This run uses the IHP SG13G2 PDK with a modified .lib file. The gates' delay, capacitance and power values were changed, so the results differ from those of the original IHP SG13G2. The other PDK files (.lef, .gds, wire RC) are unchanged.

File: src/rtl/dffram_pkg.sv
// Shared defaults and FSM state type for the DFF RAM write-port arbiter.
// Latency: n/a (declarations only).
// Backpressure: n/a.
package dffram_pkg;

    localparam int AW_DEF         = 5;           // byte address width
    localparam int DW_DEF         = 8;           // requester byte width
    localparam int NIBBLE_W_DEF   = DW_DEF / 2;  // RAM write-port width
    localparam int ADDR_LIMIT_DEF = 28;          // first unimplemented byte

    // IDLE: no byte in flight. WR_LO/WR_HI: low/high nibble on the RAM port.
    typedef enum logic [1:0] {
        IDLE  = 2'd0,
        WR_LO = 2'd1,
        WR_HI = 2'd2
    } wr_state_t;

endpackage

File: src/rtl/dffram_rr_arb2.sv
// Two-way round-robin grant; a tie goes to the requester not granted last.
// Latency: grant is combinational from req; pointer updates on the advance edge.
// Backpressure: none; advance is asserted by the owner only when a grant is taken.
// Ports: clk/rst (sync, active-high), req[1:0], advance, grant[1:0] (one-hot or zero).
module dffram_rr_arb2 (
    input  logic       clk,
    input  logic       rst,
    input  logic [1:0] req,
    input  logic       advance,
    output logic [1:0] grant
);

    // 1 = requester 1 was granted last, so requester 0 wins the first tie.
    logic last;

    always_comb begin
        grant = 2'b00;
        case (req)
            2'b01:   grant = 2'b01;
            2'b10:   grant = 2'b10;
            2'b11:   grant = last ? 2'b01 : 2'b10;
            default: grant = 2'b00;
        endcase
    end

    always_ff @(posedge clk) begin
        if (rst) begin
            last <= 1'b1;
        end else if (advance) begin
            last <= grant[1];
        end
    end

endmodule

File: src/rtl/dffram_wr_arbiter.sv
// Arbitrates two byte-write requesters onto the nibble-wide write port of a 2R1W DFF RAM.
// Latency: accepted byte's low nibble is written in the next cycle and its high nibble
//          in the cycle after; one byte per 2 cycles sustained.
// Backpressure: req_ready is offered only in IDLE or WR_HI, to the single granted requester.
// Ports: clk, rst (sync, active-high); req_valid/req_ready[1:0], req_addr0/1, req_data0/1;
//        ram_wen, ram_addr, ram_wdata (DW/2), ram_half; wr_done[1:0]; busy.
// Optional: DFFRAM_ARB_ADDR_CHECK_EN suppresses writes to addr >= ADDR_LIMIT and adds addr_err.
module dffram_wr_arbiter
    import dffram_pkg::*;
#(
    parameter int AW         = AW_DEF,
    parameter int DW         = DW_DEF,
    parameter int ADDR_LIMIT = ADDR_LIMIT_DEF
) (
    input  logic              clk,
    input  logic              rst,
    input  logic [1:0]        req_valid,
    output logic [1:0]        req_ready,
    input  logic [AW-1:0]     req_addr0,
    input  logic [AW-1:0]     req_addr1,
    input  logic [DW-1:0]     req_data0,
    input  logic [DW-1:0]     req_data1,
    output logic              ram_wen,
    output logic [AW-1:0]     ram_addr,
    output logic [DW/2-1:0]   ram_wdata,
    output logic              ram_half,
    output logic [1:0]        wr_done,
`ifdef DFFRAM_ARB_ADDR_CHECK_EN
    output logic              addr_err,
`endif
    output logic              busy
);

    localparam int NW = DW / 2;

    wr_state_t         state;
    logic [1:0]        grant;
    logic              can_accept;
    logic              accept;
    logic [AW-1:0]     sel_addr;
    logic [DW-1:0]     sel_data;
    logic [NW-1:0]     lat_hi;   // high nibble held for the WR_HI cycle
    logic              lat_idx;  // requester owning the byte in flight
`ifdef DFFRAM_ARB_ADDR_CHECK_EN
    logic              sel_ok;
    logic              lat_ok;
`endif

    dffram_rr_arb2 u_arb (
        .clk     (clk),
        .rst     (rst),
        .req     (req_valid),
        .advance (accept),
        .grant   (grant)
    );

    // A new byte can be taken while idle or while the previous high nibble is going out,
    // which is what keeps the write port busy every cycle under back-to-back traffic.
    assign can_accept = !rst && ((state == IDLE) || (state == WR_HI));
    assign req_ready  = can_accept ? grant : 2'b00;
    assign accept     = |(req_valid & req_ready);
    assign sel_addr   = grant[1] ? req_addr1 : req_addr0;
    assign sel_data   = grant[1] ? req_data1 : req_data0;
    assign busy       = (state != IDLE);

`ifdef DFFRAM_ARB_ADDR_CHECK_EN
    assign sel_ok = (32'(sel_addr) < 32'(ADDR_LIMIT));
`endif

    always_ff @(posedge clk) begin
        if (rst) begin
            state     <= IDLE;
            ram_wen   <= 1'b0;
            ram_addr  <= '0;
            ram_wdata <= '0;
            ram_half  <= 1'b0;
            wr_done   <= 2'b00;
            lat_hi    <= '0;
            lat_idx   <= 1'b0;
`ifdef DFFRAM_ARB_ADDR_CHECK_EN
            addr_err  <= 1'b0;
            lat_ok    <= 1'b1;
`endif
        end else begin
            wr_done  <= 2'b00;
`ifdef DFFRAM_ARB_ADDR_CHECK_EN
            addr_err <= 1'b0;
`endif
            case (state)
                IDLE, WR_HI: begin
                    if (accept) begin
                        state     <= WR_LO;
                        lat_hi    <= sel_data[DW-1:NW];
                        lat_idx   <= grant[1];
                        ram_addr  <= sel_addr;
                        ram_half  <= 1'b0;
                        ram_wdata <= sel_data[NW-1:0];
`ifdef DFFRAM_ARB_ADDR_CHECK_EN
                        ram_wen   <= sel_ok;
                        lat_ok    <= sel_ok;
`else
                        ram_wen   <= 1'b1;
`endif
                    end else begin
                        // ram_addr deliberately keeps its last value when idle.
                        state     <= IDLE;
                        ram_wen   <= 1'b0;
                        ram_half  <= 1'b0;
                        ram_wdata <= '0;
                    end
                end
                WR_LO: begin
                    state     <= WR_HI;
                    ram_half  <= 1'b1;
                    ram_wdata <= lat_hi;
                    wr_done   <= lat_idx ? 2'b10 : 2'b01;
`ifdef DFFRAM_ARB_ADDR_CHECK_EN
                    ram_wen   <= lat_ok;
                    addr_err  <= !lat_ok;
`else
                    ram_wen   <= 1'b1;
`endif
                end
                default: begin
                    state   <= IDLE;
                    ram_wen <= 1'b0;
                end
            endcase
        end
    end

endmodule

File: config.mk
export PLATFORM = ihp-sg13g2
export DESIGN_NAME = dffram_wr_arbiter
export DESIGN_NICKNAME = d
export VERILOG_FILES = /design/src/rtl/dffram_pkg.sv /design/src/rtl/dffram_rr_arb2.sv /design/src/rtl/dffram_wr_arbiter.sv
export SDC_FILE = /design/constraint.sdc
export NUM_CORES = 1
export LEC_CHECK = 0
export ABC_AREA = 1
export BUFFER_PORTS_ARGS = -buffer_cell sg13g2_buf_2
export CORE_MARGIN = 25
export CORE_UTILIZATION = 40
export DETAILED_ROUTE_END_ITERATION = 10
export LIB_FILES = /design/modified/sg13g2_stdcell_typ_1p20V_25C.lib
export PLACE_DENSITY = 0.66
export SLEW_MARGIN = 20
export SYNTH_ARGS = -nofsm -noshare
export SYNTH_HDL_FRONTEND = slang
export SYNTH_SLANG_ARGS = --single-unit
File: constraint.sdc
create_clock -name clk -period 1 [get_ports clk]
set_clock_uncertainty 0.15 [all_clocks]
set_input_delay 0.3 -clock clk [delete_from_list [all_inputs] [get_ports clk]]
set_output_delay 0.3 -clock clk [all_outputs]
set_load 0.1 [all_outputs]
File: ihp-sg13g2_excerpts/config.mk
# Some lines of ihp-sg13g2/config.mk
# A value set with ?= is a default, which the design's own settings replace.
export DONT_USE_CELLS += \
sg13g2_lgcp_1 \
sg13g2_sighold \
sg13g2_slgcp_1 \
sg13g2_dfrbp_2
export MIN_ROUTING_LAYER    ?= Metal2
export MAX_ROUTING_LAYER    ?= Metal5
File: ihp-sg13g2_excerpts/tech.lef
# Some lines of ihp-sg13g2/lef/sg13g2_tech.lef
LAYER Metal1
  TYPE ROUTING ;
  DIRECTION HORIZONTAL ;
  PITCH 0.42 ;
  WIDTH 0.16 ;
END Metal1
LAYER Metal2
  TYPE ROUTING ;
  DIRECTION VERTICAL ;
  PITCH 0.48 ;
  WIDTH 0.20 ;
END Metal2
LAYER Metal3
  TYPE ROUTING ;
  DIRECTION HORIZONTAL ;
  PITCH 0.42 ;
  WIDTH 0.20 ;
END Metal3
LAYER Metal4
  TYPE ROUTING ;
  DIRECTION VERTICAL ;
  PITCH 0.48 ;
  WIDTH 0.20 ;
END Metal4
LAYER Metal5
  TYPE ROUTING ;
  DIRECTION HORIZONTAL ;
  PITCH 0.42 ;
  WIDTH 0.20 ;
END Metal5
# Some lines of ihp-sg13g2/lef/sg13g2_stdcell.lef
SITE CoreSite
  CLASS CORE ;
  SIZE 0.48 BY 3.78 ;
END CoreSite
File: ihp-sg13g2_excerpts/setRC.tcl
# Some lines of ihp-sg13g2/setRC.tcl
# kohm/um and pF/um, for estimates until the routed wires are extracted.
set_layer_rc -layer Metal2 -resistance 2.53519E-03 -capacitance 1.69121E-04
set_layer_rc -layer Metal3 -resistance 1.54329E-03 -capacitance 1.82832E-04
set_layer_rc -layer Metal4 -resistance 6.31424E-04 -capacitance 1.66454E-04
set_layer_rc -layer Metal5 -resistance 6.84051E-04 -capacitance 8.57431E-05
set_wire_rc -signal -resistance 2.07259E-03 -capacitance 1.73072E-04
set_wire_rc -clock -resistance 2.48603E-03 -capacitance 1.44812E-04
File: ihp-sg13g2_excerpts/modified/cells.lib
/* modified .lib: these are not the original PDK's values */
/* An excerpt, not the whole library; the values are the modified ones that the flow read. It holds,
   for a selection of cell families, the type with the most total area after synthesis of run 1. It
   also covers part of the worst setup path after synthesis of run 1. Delay tables are given for
   some arcs of that path, cut to the rows and columns near its slews and loads. Where several
   tables fit an arc's edges, the slowest sets its delay; tables that set no delay on this path are
   left out. The other tables are samples, cut to their first index points. Other cells, attributes
   and tables are omitted. */
/* /design/modified/sg13g2_stdcell_typ_1p20V_25C.lib (modified) */
library (sg13g2_stdcell_typ_1p20V_25C) {
  delay_model : table_lookup;
  capacitive_load_unit (1,pf);
  leakage_power_unit : "1pW";
  time_unit : "1ns";
  voltage_unit : "1V";
  input_threshold_pct_fall : 50;
  input_threshold_pct_rise : 50;
  nom_voltage : 1.2;
  output_threshold_pct_fall : 50;
  output_threshold_pct_rise : 50;
  slew_lower_threshold_pct_fall : 20;
  slew_lower_threshold_pct_rise : 20;
  slew_upper_threshold_pct_fall : 80;
  slew_upper_threshold_pct_rise : 80;
  power_lut_template (POWER_7x7ds1) {
    variable_1 : input_transition_time;
    variable_2 : total_output_net_capacitance;
  }
  lu_table_template (TIMING_DELAY_7x7ds1) {
    variable_1 : input_net_transition;
    variable_2 : total_output_net_capacitance;
  }
  power_lut_template (passive_POWER_7x1ds1) {
    variable_1 : input_transition_time;
  }
  cell (sg13g2_a21oi_1) {
    area : 9.072;
    pin (Y) {
      direction : "output";
      function : "!((A1*A2)+B1)";
      max_capacitance : 0.3;
      timing () {
        related_pin : "B1";
        timing_sense : negative_unate;
        timing_type : combinational;
        when : "(A1 * !A2)";
        cell_rise (TIMING_DELAY_7x7ds1) {
          index_1 ("0.0186, 0.0966");
          index_2 ("0.001, 0.0234");
          values ( \
            "0.0292062, 0.117402", \
            "0.047173, 0.140659" \
          );
        }
      }
    }
    pin (A1) {
      direction : "input";
      capacitance : 0.00253169;
    }
    pin (A2) {
      direction : "input";
      capacitance : 0.00256157;
    }
    pin (B1) {
      direction : "input";
      capacitance : 0.00241776;
    }
  }
  cell (sg13g2_a21oi_2) {
    area : 14.5152;
    cell_leakage_power : 148.815;
    pin (Y) {
      direction : "output";
      function : "!((A1*A2)+B1)";
      max_capacitance : 0.6;
      internal_power () {
        related_pin : "B1";
        rise_power (POWER_7x7ds1) {
          index_1 ("0.0186, 0.0966, 0.174");
          index_2 ("0.001, 0.0468, 0.078");
          values ( \
            "0.00552326, 0.00679392, 0.00669036", \
            "0.00550619, 0.00624431, 0.0061785", \
            "0.00608929, 0.00593985, 0.00612301" \
          );
        }
      }
    }
    pin (A1) {
      direction : "input";
      capacitance : 0.00488295;
    }
    pin (A2) {
      direction : "input";
      capacitance : 0.00510744;
    }
    pin (B1) {
      direction : "input";
      capacitance : 0.00473769;
    }
  }
  cell (sg13g2_and2_1) {
    area : 9.072;
    cell_leakage_power : 158.251;
    pin (X) {
      direction : "output";
      function : "(A*B)";
      max_capacitance : 0.3;
      timing () {
        related_pin : "A";
        timing_sense : positive_unate;
        timing_type : combinational;
        cell_rise (TIMING_DELAY_7x7ds1) {
          index_1 ("0.0186, 0.0966, 0.174");
          index_2 ("0.001, 0.0234, 0.039");
          values ( \
            "0.0358006, 0.0729443, 0.0965439", \
            "0.0531831, 0.0908523, 0.114411", \
            "0.0645899, 0.102705, 0.126386" \
          );
        }
      }
    }
    pin (A) {
      direction : "input";
      capacitance : 0.00272054;
    }
    pin (B) {
      direction : "input";
      capacitance : 0.00271365;
    }
  }
  cell (sg13g2_buf_1) {
    area : 7.2576;
    pin (X) {
      direction : "output";
      function : "A";
      max_capacitance : 0.3;
      timing () {
        related_pin : "A";
        timing_sense : positive_unate;
        timing_type : combinational;
        cell_fall (TIMING_DELAY_7x7ds1) {
          index_1 ("0.0186, 0.0966");
          index_2 ("0.001, 0.0234");
          values ( \
            "0.0326729, 0.0668924", \
            "0.0529984, 0.0881243" \
          );
        }
      }
    }
    pin (A) {
      direction : "input";
      capacitance : 0.00212759;
    }
  }
  cell (sg13g2_buf_8) {
    area : 23.5872;
    cell_leakage_power : 429.468;
    pin (X) {
      direction : "output";
      function : "A";
      max_capacitance : 2.4;
    }
    pin (A) {
      direction : "input";
      capacitance : 0.00805183;
    }
  }
  cell (sg13g2_dfrbpq_1) {
    area : 48.9888;
    cell_leakage_power : 347.151;
    pin (Q) {
      direction : "output";
      function : "IQ";
      max_capacitance : 0.3;
      timing () {
        related_pin : "CLK";
        timing_sense : non_unate;
        timing_type : rising_edge;
        cell_rise (TIMING_DELAY_7x7ds1) {
          index_1 ("0.0186, 0.0966, 0.174");
          index_2 ("0.001, 0.0234, 0.039");
          values ( \
            "0.0812822, 0.115209, 0.137733", \
            "0.100819, 0.135045, 0.15763", \
            "0.114167, 0.14833, 0.170909" \
          );
        }
      }
    }
    pin (CLK) {
      direction : "input";
      capacitance : 0.00296356;
      internal_power () {
        rise_power (passive_POWER_7x1ds1) {
          index_1 ("0.0186, 0.0966");
          values ( \
            "0.00806416, 0.00778216" \
          );
        }
      }
    }
    pin (D) {
      direction : "input";
      capacitance : 0.00151899;
    }
    pin (RESET_B) {
      direction : "input";
      capacitance : 0.00544273;
    }
    ff (IQ,IQN) {
      clear : "RESET_B'";
      clocked_on : "CLK";
      next_state : "D";
    }
  }
  cell (sg13g2_inv_1) {
    area : 5.4432;
    cell_leakage_power : 66.1534;
    pin (Y) {
      direction : "output";
      function : "!(A)";
      max_capacitance : 0.3;
      timing () {
        related_pin : "A";
        timing_sense : negative_unate;
        timing_type : combinational;
        cell_rise (TIMING_DELAY_7x7ds1) {
          index_1 ("0.0186, 0.0966");
          index_2 ("0.0648, 0.108");
          values ( \
            "0.189539, 0.30296", \
            "0.231753, 0.345276" \
          );
        }
        cell_fall (TIMING_DELAY_7x7ds1) {
          index_1 ("0.0186, 0.0966");
          index_2 ("0.001, 0.0234");
          values ( \
            "0.0188896, 0.0685408", \
            "0.0377, 0.111957" \
          );
        }
      }
    }
    pin (A) {
      direction : "input";
      capacitance : 0.00237998;
    }
  }
  cell (sg13g2_nand2_1) {
    area : 7.2576;
    cell_leakage_power : 69.8712;
    pin (Y) {
      direction : "output";
      function : "!(A*B)";
      max_capacitance : 0.3;
      internal_power () {
        related_pin : "B";
        rise_power (POWER_7x7ds1) {
          index_1 ("0.0186, 0.0966");
          index_2 ("0.001, 0.0234");
          values ( \
            "0.00220587, 0.00237271", \
            "0.00203336, 0.00221878" \
          );
        }
      }
    }
    pin (A) {
      direction : "input";
      capacitance : 0.00204901;
    }
    pin (B) {
      direction : "input";
      capacitance : 0.00211447;
    }
  }
  cell (sg13g2_nand2_2) {
    area : 10.8864;
    pin (Y) {
      direction : "output";
      function : "!(A*B)";
      max_capacitance : 0.6;
      timing () {
        related_pin : "A";
        timing_sense : negative_unate;
        timing_type : combinational;
        cell_fall (TIMING_DELAY_7x7ds1) {
          index_1 ("0.0186, 0.0966");
          index_2 ("0.001, 0.0468");
          values ( \
            "0.0219296, 0.101505", \
            "0.0384447, 0.134209" \
          );
        }
      }
    }
    pin (A) {
      direction : "input";
      capacitance : 0.00397005;
    }
    pin (B) {
      direction : "input";
      capacitance : 0.00405632;
    }
  }
  cell (sg13g2_nor2_2) {
    area : 10.8864;
    cell_leakage_power : 172.495;
    pin (Y) {
      direction : "output";
      function : "!(A+B)";
      max_capacitance : 0.3;
      timing () {
        related_pin : "A";
        timing_sense : negative_unate;
        timing_type : combinational;
        cell_rise (TIMING_DELAY_7x7ds1) {
          index_1 ("0.0186, 0.0966, 0.174");
          index_2 ("0.001, 0.0234, 0.039");
          values ( \
            "0.0330915, 0.0892105, 0.12731", \
            "0.0526916, 0.114994, 0.153763", \
            "0.0626559, 0.135013, 0.176043" \
          );
        }
      }
    }
    pin (A) {
      direction : "input";
      capacitance : 0.00487479;
    }
    pin (B) {
      direction : "input";
      capacitance : 0.00470763;
    }
  }
  cell (sg13g2_o21ai_1) {
    area : 9.072;
    cell_leakage_power : 102.578;
    pin (Y) {
      direction : "output";
      function : "!((A1+A2)*B1)";
      max_capacitance : 0.3;
      timing () {
        related_pin : "A1";
        timing_sense : negative_unate;
        timing_type : combinational;
        cell_rise (TIMING_DELAY_7x7ds1) {
          index_1 ("0.0186, 0.0966, 0.174");
          index_2 ("0.001, 0.0234");
          values ( \
            "0.0501311, 0.16772", \
            "0.0715112, 0.192024", \
            "0.085413, 0.212824" \
          );
        }
      }
    }
    pin (A1) {
      direction : "input";
      capacitance : 0.00360756;
    }
    pin (A2) {
      direction : "input";
      capacitance : 0.00357444;
    }
    pin (B1) {
      direction : "input";
      capacitance : 0.0034343;
    }
  }
  cell (sg13g2_or2_1) {
    area : 9.072;
    cell_leakage_power : 71.2349;
    pin (X) {
      direction : "output";
      function : "(A+B)";
      max_capacitance : 0.3;
      timing () {
        related_pin : "A";
        timing_sense : positive_unate;
        timing_type : combinational;
        cell_rise (TIMING_DELAY_7x7ds1) {
          index_1 ("0.0186, 0.0966");
          index_2 ("0.001, 0.0234, 0.039");
          values ( \
            "0.0310017, 0.0672876, 0.0911757", \
            "0.0514417, 0.0880154, 0.111933" \
          );
        }
      }
    }
    pin (A) {
      direction : "input";
      capacitance : 0.00185156;
    }
    pin (B) {
      direction : "input";
      capacitance : 0.00172284;
    }
  }
  cell (sg13g2_tiehi) {
    area : 7.2576;
    cell_leakage_power : 49.3562;
    pin (L_HI) {
      direction : "output";
      function : "1";
    }
  }
}
# results with the modified .lib
Cells and area after synthesis of run 1, for the excerpt's cell types
{ "synth_cell_usage": {"columns": ["cell_type", "n", "area_um2"], "rows": [
  ["dfrbpq_1", 21, 1028.8],
  ["nand2_1", 49, 355.6],
  ["a21oi_2", 10, 145.2],
  ["nand2_2", 12, 130.6],
  ["o21ai_1", 8, 72.6],
  ["a21oi_1", 6, 54.4],
  ["buf_8", 2, 47.2],
  ["inv_1", 6, 32.7],
  ["nor2_2", 2, 21.8],
  ["and2_1", 1, 9.1],
  ["or2_1", 1, 9.1],
  ["buf_1", 1, 7.3],
  ["tiehi", 1, 7.3],
  ["other types (5)", 18, 161.5],
  ["all cells", 138, 2082.9]
]} }

Worst setup path after synthesis of run 1, arc by arc
OpenSTA, ideal clock, no wires.
{ "synth_path_start": {"kind": "input to output", "port_arrival_ns": 0.3000} }
{ "synth_path_arcs": {"columns": ["cell_type", "pins", "edges", "in_slew_ns", "load_pF", "arc_delay_ns"], "rows": [
  ["inv_1", "A to Y", "rise to fall", 0.0000, 0.0024, 0.0171],
  ["a21oi_1", "B1 to Y", "fall to rise", 0.0102, 0.0040, 0.0392],
  ["nand2_2", "A to Y", "rise to fall", 0.0390, 0.0121, 0.0465],
  ["buf_1", "A to X", "fall to fall", 0.0403, 0.0205, 0.0683],
  ["inv_1", "A to Y", "fall to rise", 0.0444, 0.1000, 0.2959]
]} }
{ "synth_capture": {"t_arrival_ns": 0.7670, "t_required_ns": 0.5500, "setup_slack_ns": -0.2170} }

# results with the modified .lib
==> run_summary.xml, run 1 <==
<?xml version="1.0" encoding="UTF-8"?>
<metrics>
  <group name="worst_setup_path">
    <metric name="crit_path_cell_trace" unit="">buf_16 &gt; inv_8 &gt; a21oi_2 &gt; nand2_2 &gt; inv_8 &gt; buf_16</metric>
    <metric name="critPathArrivalTime" unit="ns">0.55</metric>
    <metric name="worstSetupStartpointType" unit="">input port</metric>
    <metric name="critical_path_required" unit="ns">0.55</metric>
    <metric name="worstSetupPathType" unit="">input port to output port</metric>
    <metric name="crit_path_top_delay_cell" unit="">sg13g2_nand2_2</metric>
    <metric name="cpPeakStageDelay" unit="ns">0.08</metric>
    <metric name="worst-path-max-fanout" unit="">3</metric>
    <metric name="end_kind" unit="">output port</metric>
  </group>
  <group name="finish">
    <metric name="area_growth" unit="%">44.3</metric>
    <metric name="finalNonFillerCells" unit="">219</metric>
    <metric name="finalNetCount" unit="">248</metric>
    <metric name="n_antenna_cell" unit="">0</metric>
    <metric name="drive_above_1_share" unit="%">38.4</metric>
  </group>
  <group name="yosys">
    <metric name="sequential_area_share_after_synthesis" unit="%">49.4</metric>
    <metric name="dominantRegCellSynth" unit="">sg13g2_dfrbpq_1</metric>
    <metric name="yosysMostFrequentCell" unit="">sg13g2_nand2_1</metric>
    <metric name="syn_inst" unit="">138</metric>
    <metric name="ys_top_cells_by_area" unit="">sg13g2_dfrbpq_1 49%, sg13g2_nand2_1 17%, sg13g2_a21oi_2 7.0%, sg13g2_nand2_2 6.3%, sg13g2_nand3_1 5.2%</metric>
    <metric name="yosys-top-cells-count" unit="">49 x sg13g2_nand2_1, 21 x sg13g2_dfrbpq_1, 12 x sg13g2_nand2_2, 12 x sg13g2_nand3_1, 10 x sg13g2_a21oi_2</metric>
    <metric name="synthesis.yosys.warnings" unit="">1</metric>
    <metric name="synthesis.area_per_instance" unit="sq um">15.1</metric>
    <metric name="synth.top_cell.area_share" unit="%">49.4</metric>
    <metric name="synth_seq_cells" unit="">21</metric>
    <metric name="synth_cell_types" unit="">18</metric>
    <metric name="post_synthesis_cell_area" unit="sq um">2080</metric>
    <metric name="yosys.area.top_type" unit="">sg13g2_dfrbpq_1</metric>
  </group>
  <group name="clock_network">
    <metric name="tritoncts.num_buffers" unit="">5</metric>
    <metric name="tritoncts_clock_tree" unit="">built</metric>
    <metric name="cts.htree.levels" unit="">2</metric>
    <metric name="clk_transition_reported_paths" unit="ns">0.02</metric>
    <metric name="cts.sinks" unit="">21</metric>
    <metric name="clock_latency" unit="ns">0.12</metric>
    <metric name="clk_path_buf_depth" unit="">2</metric>
    <metric name="root_buffer" unit="">sg13g2_buf_4</metric>
  </group>
  <group name="placed_design">
    <metric name="place_inst" unit="">209</metric>
    <metric name="global_placement_routability_congestion" unit="">0.580</metric>
    <metric name="hpwlAfterDp" unit="um">4080</metric>
    <metric name="numPortBuffers" unit="">45</metric>
  </group>
  <group name="detailed_routing">
    <metric name="detailedRoute.firstIterationViolations" unit="">75</metric>
    <metric name="route.detailed.wl_per_inst" unit="um">22.4</metric>
    <metric name="remaining_drc_errors" unit="">0</metric>
    <metric name="via_count" unit="">1082</metric>
    <metric name="antenna_violating_nets_remaining" unit="">0</metric>
    <metric name="firstDrtPassIters" unit="">4</metric>
    <metric name="post_drt_via_cell_ratio" unit="">4.94</metric>
    <metric name="wirelength" unit="um">4900</metric>
  </group>
  <group name="min_path">
    <metric name="min-delay-path-class" unit="">flop to flop</metric>
  </group>
  <group name="global_route">
    <metric name="grt_pass1_wl" unit="um">7860</metric>
    <metric name="antenna_found_initial" unit="">0</metric>
    <metric name="pin_count_of_the_biggest_net_entering_global_routing" unit="">9</metric>
    <metric name="grt_use_total" unit="%">4.99</metric>
    <metric name="first_global_vias" unit="">1224</metric>
    <metric name="global_route.overflow_total" unit="">0</metric>
  </group>
  <group name="power_and_ir_drop">
    <metric name="pleak" unit="uW">0.110</metric>
    <metric name="power" unit="uW">1800</metric>
    <metric name="power_density_over_the_cells" unit="nW/um^2">599</metric>
    <metric name="ir_worst_vdd" unit="V">0.0114</metric>
  </group>
  <group name="floorplanning">
    <metric name="die_height" unit="um">122</metric>
    <metric name="rows" unit="">18</metric>
    <metric name="x_dimension_of_the_die" unit="um">122</metric>
    <metric name="start_util" unit="%">42.8</metric>
    <metric name="floorplan.tapcells" unit="">0</metric>
    <metric name="fp.dieArea" unit="sq um">14900</metric>
    <metric name="ios" unit="">46</metric>
    <metric name="floorplan.core_area" unit="sq um">4870</metric>
  </group>
  <group name="timing">
    <metric name="timing.hold.ws" unit="ns">0.00987</metric>
    <metric name="period_minus_slack" unit="ns">0.997</metric>
    <metric name="slew_headroom" unit="%">94.6</metric>
    <metric name="final-setup-viol-count" unit="">0</metric>
    <metric name="timing.final.hold_violations" unit="">0</metric>
    <metric name="tightest_slew" unit="ns">0.136</metric>
    <metric name="final-max-slew-violation-count" unit="">0</metric>
    <metric name="fmax" unit="GHz">1.00</metric>
    <metric name="rsz0062_at_grt" unit="">yes</metric>
    <metric name="drv_fanout" unit="">0</metric>
    <metric name="totalNegativeSetupSlack" unit="ns">0</metric>
    <metric name="fin_crit_sh" unit="%">99.7</metric>
  </group>
  <group name="run">
    <metric name="number_of_maximum_capacitance_violations" unit="">0</metric>
  </group>
  <group name="status">
    <metric name="outcome" unit="">completed</metric>
  </group>
</metrics>
==> logic make-up (layout without fill, tap and decap cells) <==
| group | Yosys count | in the layout | synth area share, % |
|---|---|---|---|
| other | 1 | 21 | 0.348 |
| AO/OA/AOI/OAI | 24 | 24 | 13.1 |
| buffers and inverters | 14 | 75 | 6.36 |
| flip-flops | 21 | 21 | 49.4 |
| AND/OR/NAND/NOR | 78 | 78 | 30.8 |
==> worst max-delay path: cells and delay by family <==
| family | cells | cell delay [ns] |
|---|---|---|
| buf+inv | 4 | 0.13 |
| simple gates | 1 | 0.08 |
| compound gates | 1 | 0.04 |
==> registers in the layout (all words and copies together), names as in the netlist <==
name        count
wr_done         2
ram_addr        5
state           2
u_arb.last      1
ram_wdata       4
lat_idx         1
ram_wen         1
ram_half        1
lat_hi          4
==> cells in the final DEF, fill, tap and decap left out, drive strengths merged <==
cell,count
a21oi,16
and2,1
buf,66
dfrbpq,21
dlygate4sd3,1
inv,8
nand2,61
nand3,12
nor2,3
o21ai,8
or2,1
tiehi,21
==> repair_timing <==
item	CTS	global route
endpoints found under the hold margin	2	0
resized for setup	12	0
pin swaps	1	0
endpoints found under the setup margin	2	2
hold buffers	1	0
gates cloned	0	0
setup buffers	1	0
==> per-stage QoR <==
stage	area [sq um]	setup WS, ns	utilization, %
4_1_cts	3000	-0.00486	61.7
3_5_place_dp	2710	-0.0480	55.7
5_1_grt	3000	-0.0251	61.7
3_3_place_gp	2710	-0.0250	55.7
6_report	3000	0.00252	61.7
2_1_floorplan	2250	-0.0131	-
==> layout make-up <==
| class | count | area, sq um |
|---|---|---|
| Fill cell | 265 | 1860 |
| Multi-Input combinational cell | 102 | 920 |
| Sequential cell | 21 | 1030 |
| Clock buffer | 8 | 116 |
| Timing Repair Buffer | 59 | 695 |
| Tie cell | 21 | 152 |
| Inverter | 8 | 92.5 |
==> report_power, final <==
group / switching, uW / internal [uW] / total (uW)
clock: 203 / 260 / 463
sequential: 24.0 / 883 / 907
combinational: 280 / 151 / 431
==> path summary, 6_finish.rpt <==
path,cells after the start,from,end,slack (ns)
min,2,ram_half$_SDFFE_PP0P_,ram_half$_SDFFE_PP0P_,0.01
max,6,req_valid[0],req_ready[0],0.003
min reg2reg,2,ram_half$_SDFFE_PP0P_,ram_half$_SDFFE_PP0P_,0.01
max reg2reg,7,state[0]$_SDFF_PP0_,ram_addr[2]$_SDFFE_PP0P_,0.20
==> layer usage <==
layer   global-route usage (%)  wire, um  vias up
Metal1                       -         -      602
Metal2                    12.6      2680      468
Metal3                    7.86      2160       12
Metal4                       0        56        0
Metal5                       0         0        -
(Power assumes the default switching activity.)
==> inputs of run 2 (changes only) <==
- CELL_PAD_IN_SITES_DETAIL_PLACEMENT: not set -> 1
- CELL_PAD_IN_SITES_GLOBAL_PLACEMENT: not set -> 2
- CORE_UTILIZATION: 40 -> 33
- MAX_ROUTING_LAYER: not set -> Metal4
- PLACE_DENSITY: 0.66 -> not set
- PLACE_DENSITY_LB_ADDON: not set -> 0.1
# results with the modified .lib
==> run 2 against run 1 <==
  * Fmax about the same
  * Sequential power about the same
  * Core utilization decreased by 11 points
  * Via count decreased by 3.6%
  * Global-route usage increased by 0.86 points
  * Flip-flop and latch count unchanged
  * Setup slack about the same
  * Register-to-register slack got worse by 0.03 ns
==> run_summary.xml, run 2 (same netlist as run 1, synthesis figures left out) <==
<?xml version="1.0" encoding="UTF-8"?>
<metrics>
  <group name="status">
    <metric name="outcome" unit="">completed</metric>
  </group>
  <group name="floorplanning">
    <metric name="die_height" unit="um">129</metric>
    <metric name="ios" unit="">46</metric>
    <metric name="fp.dieArea" unit="sq um">16800</metric>
    <metric name="x_dimension_of_the_die" unit="um">129</metric>
    <metric name="floorplan.core_area" unit="sq um">5950</metric>
    <metric name="start_util" unit="%">35.0</metric>
    <metric name="rows" unit="">20</metric>
    <metric name="floorplan.tapcells" unit="">0</metric>
  </group>
  <group name="global_route">
    <metric name="grt_pass1_wl" unit="um">7530</metric>
    <metric name="metal3_usage_grt" unit="%">7.24</metric>
    <metric name="groute.layer.metal2.usage" unit="%">9.88</metric>
    <metric name="pin_count_of_the_biggest_net_entering_global_routing" unit="">9</metric>
    <metric name="grt_use_total" unit="%">5.85</metric>
    <metric name="globalRoute.busiestLayer" unit="">Metal2</metric>
    <metric name="antenna_found_initial" unit="">0</metric>
    <metric name="grt_util_metal4" unit="%">0</metric>
    <metric name="first_global_vias" unit="">1213</metric>
    <metric name="global_route.overflow_total" unit="">0</metric>
  </group>
  <group name="worst_setup_path">
    <metric name="critPathArrivalTime" unit="ns">0.55</metric>
    <metric name="end_kind" unit="">output port</metric>
    <metric name="critical_path.reg2reg.startpoint" unit="">state[0]$_SDFF_PP0_</metric>
    <metric name="worstSetupStartpointType" unit="">input port</metric>
    <metric name="worstSetupPathType" unit="">input port to output port</metric>
    <metric name="critical_path_required" unit="ns">0.55</metric>
    <metric name="crit_start" unit="">req_valid[1]</metric>
    <metric name="worst-path-max-fanout" unit="">3</metric>
  </group>
  <group name="timing">
    <metric name="slew_headroom" unit="%">94.6</metric>
    <metric name="tightest_slew" unit="ns">0.136</metric>
    <metric name="timing.hold.ws" unit="ns">0.00868</metric>
    <metric name="fmax" unit="GHz">1.00</metric>
    <metric name="period_minus_slack" unit="ns">0.998</metric>
    <metric name="timing.final.hold_violations" unit="">0</metric>
    <metric name="final-max-slew-violation-count" unit="">0</metric>
    <metric name="final-setup-viol-count" unit="">0</metric>
    <metric name="final_critical_path_setup_slack" unit="ns">0.00203</metric>
    <metric name="drv_fanout" unit="">0</metric>
    <metric name="fin_crit_sh" unit="%">99.8</metric>
    <metric name="rsz0062_at_grt" unit="">yes</metric>
  </group>
  <group name="detailed_routing">
    <metric name="remaining_drc_errors" unit="">0</metric>
    <metric name="wirelength" unit="um">4910</metric>
    <metric name="wl_metal2" unit="um">2590</metric>
    <metric name="post_drt_via_cell_ratio" unit="">4.74</metric>
    <metric name="firstDrtPassIters" unit="">4</metric>
    <metric name="antenna_violating_nets_remaining" unit="">0</metric>
    <metric name="via_count" unit="">1043</metric>
    <metric name="route.detailed.wl_per_inst" unit="um">22.3</metric>
    <metric name="metal3_length" unit="um">2310</metric>
    <metric name="metal4_wirelength" unit="um">1</metric>
    <metric name="detailedRoute.firstIterationViolations" unit="">24</metric>
  </group>
  <group name="finish">
    <metric name="fillerInstances" unit="">432</metric>
    <metric name="layout_top_registers" unit="">ram_addr x5, lat_hi x4, ram_wdata x4</metric>
    <metric name="layout_commonest_cell" unit="">sg13g2_nand2_1</metric>
    <metric name="layout.cells.most_common_list" unit="">49 x sg13g2_nand2_1, 41 x sg13g2_buf_2, 21 x sg13g2_dfrbpq_1, 21 x sg13g2_tiehi</metric>
    <metric name="drive_above_1_share" unit="%">38.6</metric>
    <metric name="largest_reg_flops" unit="">5</metric>
    <metric name="finalNetCount" unit="">249</metric>
    <metric name="multi_input_comb_area" unit="sq um">920</metric>
    <metric name="top_register" unit="">ram_addr</metric>
    <metric name="area_growth" unit="%">44.7</metric>
    <metric name="n_antenna_cell" unit="">0</metric>
    <metric name="register_area" unit="sq um">1030</metric>
  </group>
  <group name="placed_design">
    <metric name="numPortBuffers" unit="">45</metric>
    <metric name="hpwlAfterDp" unit="um">4170</metric>
    <metric name="placement.setup.worst_slack" unit="ns">-0.0331</metric>
    <metric name="global_placement_routability_congestion" unit="">0.663</metric>
  </group>
  <group name="clock_network">
    <metric name="tritoncts.num_buffers" unit="">5</metric>
    <metric name="clk_path_buf_depth" unit="">2</metric>
    <metric name="tritoncts_clock_tree" unit="">built</metric>
    <metric name="clk_transition_reported_paths" unit="ns">0.03</metric>
    <metric name="clock_latency" unit="ns">0.11</metric>
    <metric name="root_buffer" unit="">sg13g2_buf_4</metric>
    <metric name="cts.sinks" unit="">21</metric>
    <metric name="cts.htree.levels" unit="">2</metric>
  </group>
  <group name="min_path">
    <metric name="timing.hold.worst.start" unit="">lat_idx$_SDFFE_PP0P_</metric>
    <metric name="min-delay-path-class" unit="">flop to flop</metric>
  </group>
  <group name="run">
    <metric name="number_of_maximum_capacitance_violations" unit="">0</metric>
  </group>
  <group name="power_and_ir_drop">
    <metric name="pleak" unit="uW">0.149</metric>
    <metric name="power_density_over_the_cells" unit="nW/um^2">596</metric>
    <metric name="ir_worst_vdd" unit="V">0.00275</metric>
  </group>
</metrics>
[run 2: final cells by class]
| class | instances | area share [%] |
|---|---|---|
| tie | 21 | 5.06 |
| multi-input combinational | 102 | 30.5 |
| inverter | 8 | 3.07 |
| clock buffer | 8 | 3.85 |
| sequential | 21 | 34.1 |
| timing repair buffer | 60 | 23.4 |
[run 2: critical path, stage by stage]
cell	delay (ns)
sg13g2_buf_16	0.03
sg13g2_inv_8	0.02
sg13g2_a21oi_2	0.04
sg13g2_nand2_2	0.08
sg13g2_inv_8	0.03
sg13g2_buf_16	0.05
[run 2: path summary, 6_finish.rpt]
check	endpoint	slack, ns	depth (start not counted)
max	req_ready[1]	0.002	6
min	lat_idx$_SDFFE_PP0P_	0.009	2
max reg2reg	ram_addr[2]$_SDFFE_PP0P_	0.17	8
min reg2reg	lat_idx$_SDFFE_PP0P_	0.009	2
[run 2: metrics by stage]
step | util (%) | setup TNS, ns | instances | area [sq um] | power [uW]
6_report | 50.6 | 0 | 220 | 3010 | 1800
5_1_grt | 50.6 | -0.0286 | 220 | 3010 | 1890
4_1_cts | 49.8 | -0.00934 | 219 | 2970 | 1810
3_5_place_dp | 45.6 | -0.0593 | 209 | 2710 | 1320
3_3_place_gp | 45.6 | -0.0450 | 209 | 2710 | 1310
2_1_floorplan | - | -0.0131 | 158 | 2250 | 1200
[run 2: report_power, final]
group          internal, uW  switching (uW)
Clock                   260             197
Combinational           153             278
Sequential              883            23.7
[run 2: what timing repair did]
action,CTS,global route
pin swaps,2,2
setup buffers,1,1
endpoints found under the hold margin,2,0
endpoints found under the setup margin,2,2
hold buffers,1,0
gates resized for setup,9,3
[run 2: per-layer routing]
layer   up-vias  part of all wire [%]
Metal5        -                     0
Metal4        0                 0.020
Metal3        2                    47
Metal2      435                    53
Metal1      606                     -
==> inputs of run 3 (changes only) <==
- ABC_AREA: 1 -> not set
- BUFFER_PORTS_ARGS: -buffer_cell sg13g2_buf_2 -> -buffer_cell sg13g2_buf_4
- CORE_UTILIZATION: 33 -> 34
# results with the modified .lib
==> run 3 against run 2 <==
  * The run now ends with negative hold slack, negative setup slack unresolved
  * Register-to-register slack got worse by 0.07 ns
  * Flip-flop and latch count did not move
  * Worst hold slack got worse by 0.011 ns
  * Wire length rose by 36%
  * Power rose by 4.7%
  * Die area fell by 0.76%
  * Synthesized cell count fell by 3.6%
  * Core utilization rose by 6.6 points
  * Critical endpoint is now req_ready[0]
  * Largest cell class is now non-clock buffers
==> run_summary.xml, run 3 <==
<?xml version="1.0" encoding="UTF-8"?>
<metrics>
  <group name="status">
    <metric name="outcome" unit="">finished, violations left</metric>
    <metric name="failed_checks" unit="">negative hold slack, negative setup slack</metric>
  </group>
  <group name="timing">
    <metric name="slew_headroom" unit="%">94.4</metric>
    <metric name="final-setup-viol-count" unit="">3</metric>
    <metric name="tightest_slew" unit="ns">0.139</metric>
    <metric name="timing.final.hold_violations" unit="">2</metric>
    <metric name="final-max-slew-violation-count" unit="">0</metric>
    <metric name="period_minus_slack" unit="ns">1.03</metric>
    <metric name="drv_fanout" unit="">0</metric>
    <metric name="timing.hold.ws" unit="ns">-0.00276</metric>
    <metric name="fmax" unit="GHz">0.967</metric>
    <metric name="final_critical_path_setup_slack" unit="ns">-0.0340</metric>
    <metric name="rsz0062_at_grt" unit="">yes</metric>
    <metric name="fin_crit_sh" unit="%">103</metric>
  </group>
  <group name="clock_network">
    <metric name="tritoncts_clock_tree" unit="">built</metric>
    <metric name="tritoncts.num_buffers" unit="">5</metric>
    <metric name="clk_transition_reported_paths" unit="ns">0.03</metric>
    <metric name="cts.htree.levels" unit="">2</metric>
    <metric name="clock_latency" unit="ns">0.11</metric>
    <metric name="clk_path_buf_depth" unit="">2</metric>
    <metric name="root_buffer" unit="">sg13g2_buf_4</metric>
    <metric name="cts.sinks" unit="">21</metric>
    <metric name="cts_hold_repair.buffers" unit="">0</metric>
  </group>
  <group name="yosys">
    <metric name="syn_inst" unit="">133</metric>
    <metric name="sequential_area_share_after_synthesis" unit="%">48.5</metric>
    <metric name="synthesis.area_per_instance" unit="sq um">15.9</metric>
    <metric name="ys_top_cells_by_area" unit="">sg13g2_dfrbpq_1 49%, sg13g2_a221oi_1 15%, sg13g2_o21ai_1 9.0%, sg13g2_and2_1 6.4%, sg13g2_inv_1 3.6%</metric>
    <metric name="yosys-top-cells-count" unit="">22 x sg13g2_a221oi_1, 21 x sg13g2_dfrbpq_1, 21 x sg13g2_o21ai_1</metric>
    <metric name="yosysMostFrequentCell" unit="">sg13g2_a221oi_1</metric>
    <metric name="yosys.area.top_type" unit="">sg13g2_dfrbpq_1</metric>
    <metric name="dominantRegCellSynth" unit="">sg13g2_dfrbpq_1</metric>
    <metric name="synth.top_cell.area_share" unit="%">48.5</metric>
    <metric name="post_synthesis_cell_area" unit="sq um">2120</metric>
    <metric name="synth_cell_types" unit="">22</metric>
    <metric name="synth_seq_cells" unit="">21</metric>
    <metric name="synthesis.yosys.warnings" unit="">1</metric>
  </group>
  <group name="detailed_routing">
    <metric name="metal4_wirelength" unit="um">267</metric>
    <metric name="route.detailed.wl_per_inst" unit="um">28.6</metric>
    <metric name="metal3_length" unit="um">2580</metric>
    <metric name="wl_metal2" unit="um">3820</metric>
    <metric name="remaining_drc_errors" unit="">0</metric>
    <metric name="detailedRoute.firstIterationViolations" unit="">114</metric>
    <metric name="wirelength" unit="um">6660</metric>
    <metric name="post_drt_via_cell_ratio" unit="">5.41</metric>
    <metric name="via_count" unit="">1260</metric>
    <metric name="firstDrtPassIters" unit="">4</metric>
    <metric name="antenna_violating_nets_remaining" unit="">0</metric>
  </group>
  <group name="finish">
    <metric name="drive_above_1_share" unit="%">29.6</metric>
    <metric name="finalInstanceArea" unit="sq um">3390</metric>
    <metric name="fillerInstances" unit="">415</metric>
    <metric name="layout_commonest_cell" unit="">sg13g2_buf_4</metric>
    <metric name="finalNetCount" unit="">262</metric>
    <metric name="area_growth" unit="%">59.8</metric>
    <metric name="layout_top_registers" unit="">ram_addr x5, lat_hi x4, ram_wdata x4</metric>
    <metric name="register_area" unit="sq um">1030</metric>
    <metric name="largest_reg_flops" unit="">5</metric>
    <metric name="multi_input_comb_area" unit="sq um">900</metric>
    <metric name="n_antenna_cell" unit="">0</metric>
    <metric name="top_register" unit="">ram_addr</metric>
    <metric name="layout.cells.most_common_list" unit="">50 x sg13g2_buf_4, 28 x sg13g2_buf_1, 22 x sg13g2_a221oi_1</metric>
  </group>
  <group name="floorplanning">
    <metric name="floorplan.tapcells" unit="">0</metric>
    <metric name="rows" unit="">20</metric>
    <metric name="ios" unit="">46</metric>
    <metric name="start_util" unit="%">35.8</metric>
    <metric name="fp.dieArea" unit="sq um">16600</metric>
    <metric name="x_dimension_of_the_die" unit="um">129</metric>
    <metric name="die_height" unit="um">129</metric>
    <metric name="floorplan.core_area" unit="sq um">5910</metric>
  </group>
  <group name="placed_design">
    <metric name="hpwlAfterDp" unit="um">5170</metric>
    <metric name="postPlaceCellArea" unit="sq um">3060</metric>
    <metric name="placement.setup.worst_slack" unit="ns">-0.0754</metric>
    <metric name="numPortBuffers" unit="">45</metric>
    <metric name="global_placement_routability_congestion" unit="">0.600</metric>
  </group>
  <group name="global_route">
    <metric name="grt_use_total" unit="%">7.82</metric>
    <metric name="pin_count_of_the_biggest_net_entering_global_routing" unit="">9</metric>
    <metric name="antenna_found_initial" unit="">0</metric>
    <metric name="first_global_vias" unit="">1375</metric>
    <metric name="grt_pass1_wl" unit="um">9860</metric>
    <metric name="global_route.overflow_total" unit="">0</metric>
  </group>
  <group name="run">
    <metric name="number_of_maximum_capacitance_violations" unit="">0</metric>
  </group>
  <group name="worst_setup_path">
    <metric name="critical_path.reg2reg.startpoint" unit="">state[0]$_SDFF_PP0_</metric>
    <metric name="worstSetupPathType" unit="">input port to output port</metric>
    <metric name="worst-path-max-fanout" unit="">4</metric>
    <metric name="crit_path_top_delay_cell" unit="">sg13g2_nor3_2</metric>
    <metric name="r2r_cells" unit="">12</metric>
    <metric name="worstSetupStartpointType" unit="">input port</metric>
    <metric name="crit_path_cell_trace" unit="">buf_16 &gt; nor2b_2 &gt; nor3_2 &gt; buf_8</metric>
    <metric name="cpPeakStageDelay" unit="ns">0.10</metric>
    <metric name="rrSetupSlack" unit="ns">0.10</metric>
    <metric name="critical_path_required" unit="ns">0.55</metric>
    <metric name="end_kind" unit="">output port</metric>
    <metric name="regToRegEndpoint" unit="">lat_idx$_SDFFE_PP0P_</metric>
    <metric name="critPathArrivalTime" unit="ns">0.58</metric>
  </group>
  <group name="min_path">
    <metric name="min_delay_path_depth" unit="">1</metric>
    <metric name="min-delay-path-class" unit="">flop to flop</metric>
    <metric name="end_of_the_worst_hold_path" unit="">wr_done[0]$_SDFF_PP0_</metric>
    <metric name="timing.hold.worst.start" unit="">lat_idx$_SDFFE_PP0P_</metric>
  </group>
  <group name="power_and_ir_drop">
    <metric name="power_density_over_the_cells" unit="nW/um^2">555</metric>
    <metric name="pleak" unit="uW">0.127</metric>
    <metric name="ir_worst_vdd" unit="V">0.00249</metric>
  </group>
</metrics>
-- run 3: how the worst max path moves through the flow --
stage,startpoint,endpoint,depth (start not counted)
after CTS,rst,req_ready[0],4
after global routing,rst,req_ready[1],6
final,req_valid[1],req_ready[0],4
after floorplan,req_valid[1],req_ready[0],3
after detailed placement,rst,req_ready[1],6
after global placement,rst,req_ready[1],6
-- run 3: through the flow --
step	util [%]	total power (uW)	TNS, ns	std cells
after floorplan	-	1190	-0.532	153
after global placement	51.7	1360	-0.102	216
after detailed placement	51.7	1370	-0.158	216
after CTS	56.1	1870	-0.0773	234
after global routing	57.2	1980	-0.144	233
final	57.2	1880	-0.0782	233
-- run 3: layout make-up --
class	count	area share [%]
clock buffer	8	3.43
inverter	15	2.68
multi-input combinational	85	26.6
sequential	21	30.4
tie	21	4.50
timing repair buffer	83	32.4
-- run 3: where the power goes --
part	switching (uW)	internal, uW	total, uW
clock network	216	261	477
registers	21.9	881	903
logic	300	200	500
-- run 3: metal layers --
metal | GRT usage (%) | share of wire [%]
Metal5 | - | 0
Metal4 | 0.171 | 4.0
Metal3 | 7.86 | 39
Metal2 | 15.4 | 57
-- run 3: cell families (layout without fill, tap and decap cells) --
group / Yosys count / count (layout) / synth area share, %
buf+inv: 26 / 106 / 9.16
compound gates: 48 / 48 / 26.5
flops: 21 / 21 / 48.5
other cells: 1 / 21 / 0.342
simple gates: 37 / 37 / 15.4
-- run 3: critical path: cells and delay by family --
family / cells / cell delay (ns)
buffers and inverters: 2 / 0.12
and+or+nand+nor: 2 / 0.16
-- run 3: what timing repair did --
item,CTS,global route
gates resized for setup,5,11
setup buffers,10,2
cloned,0,0
pin swaps,4,1
endpoints found under the hold margin,0,0
endpoints found under the setup margin,2,3
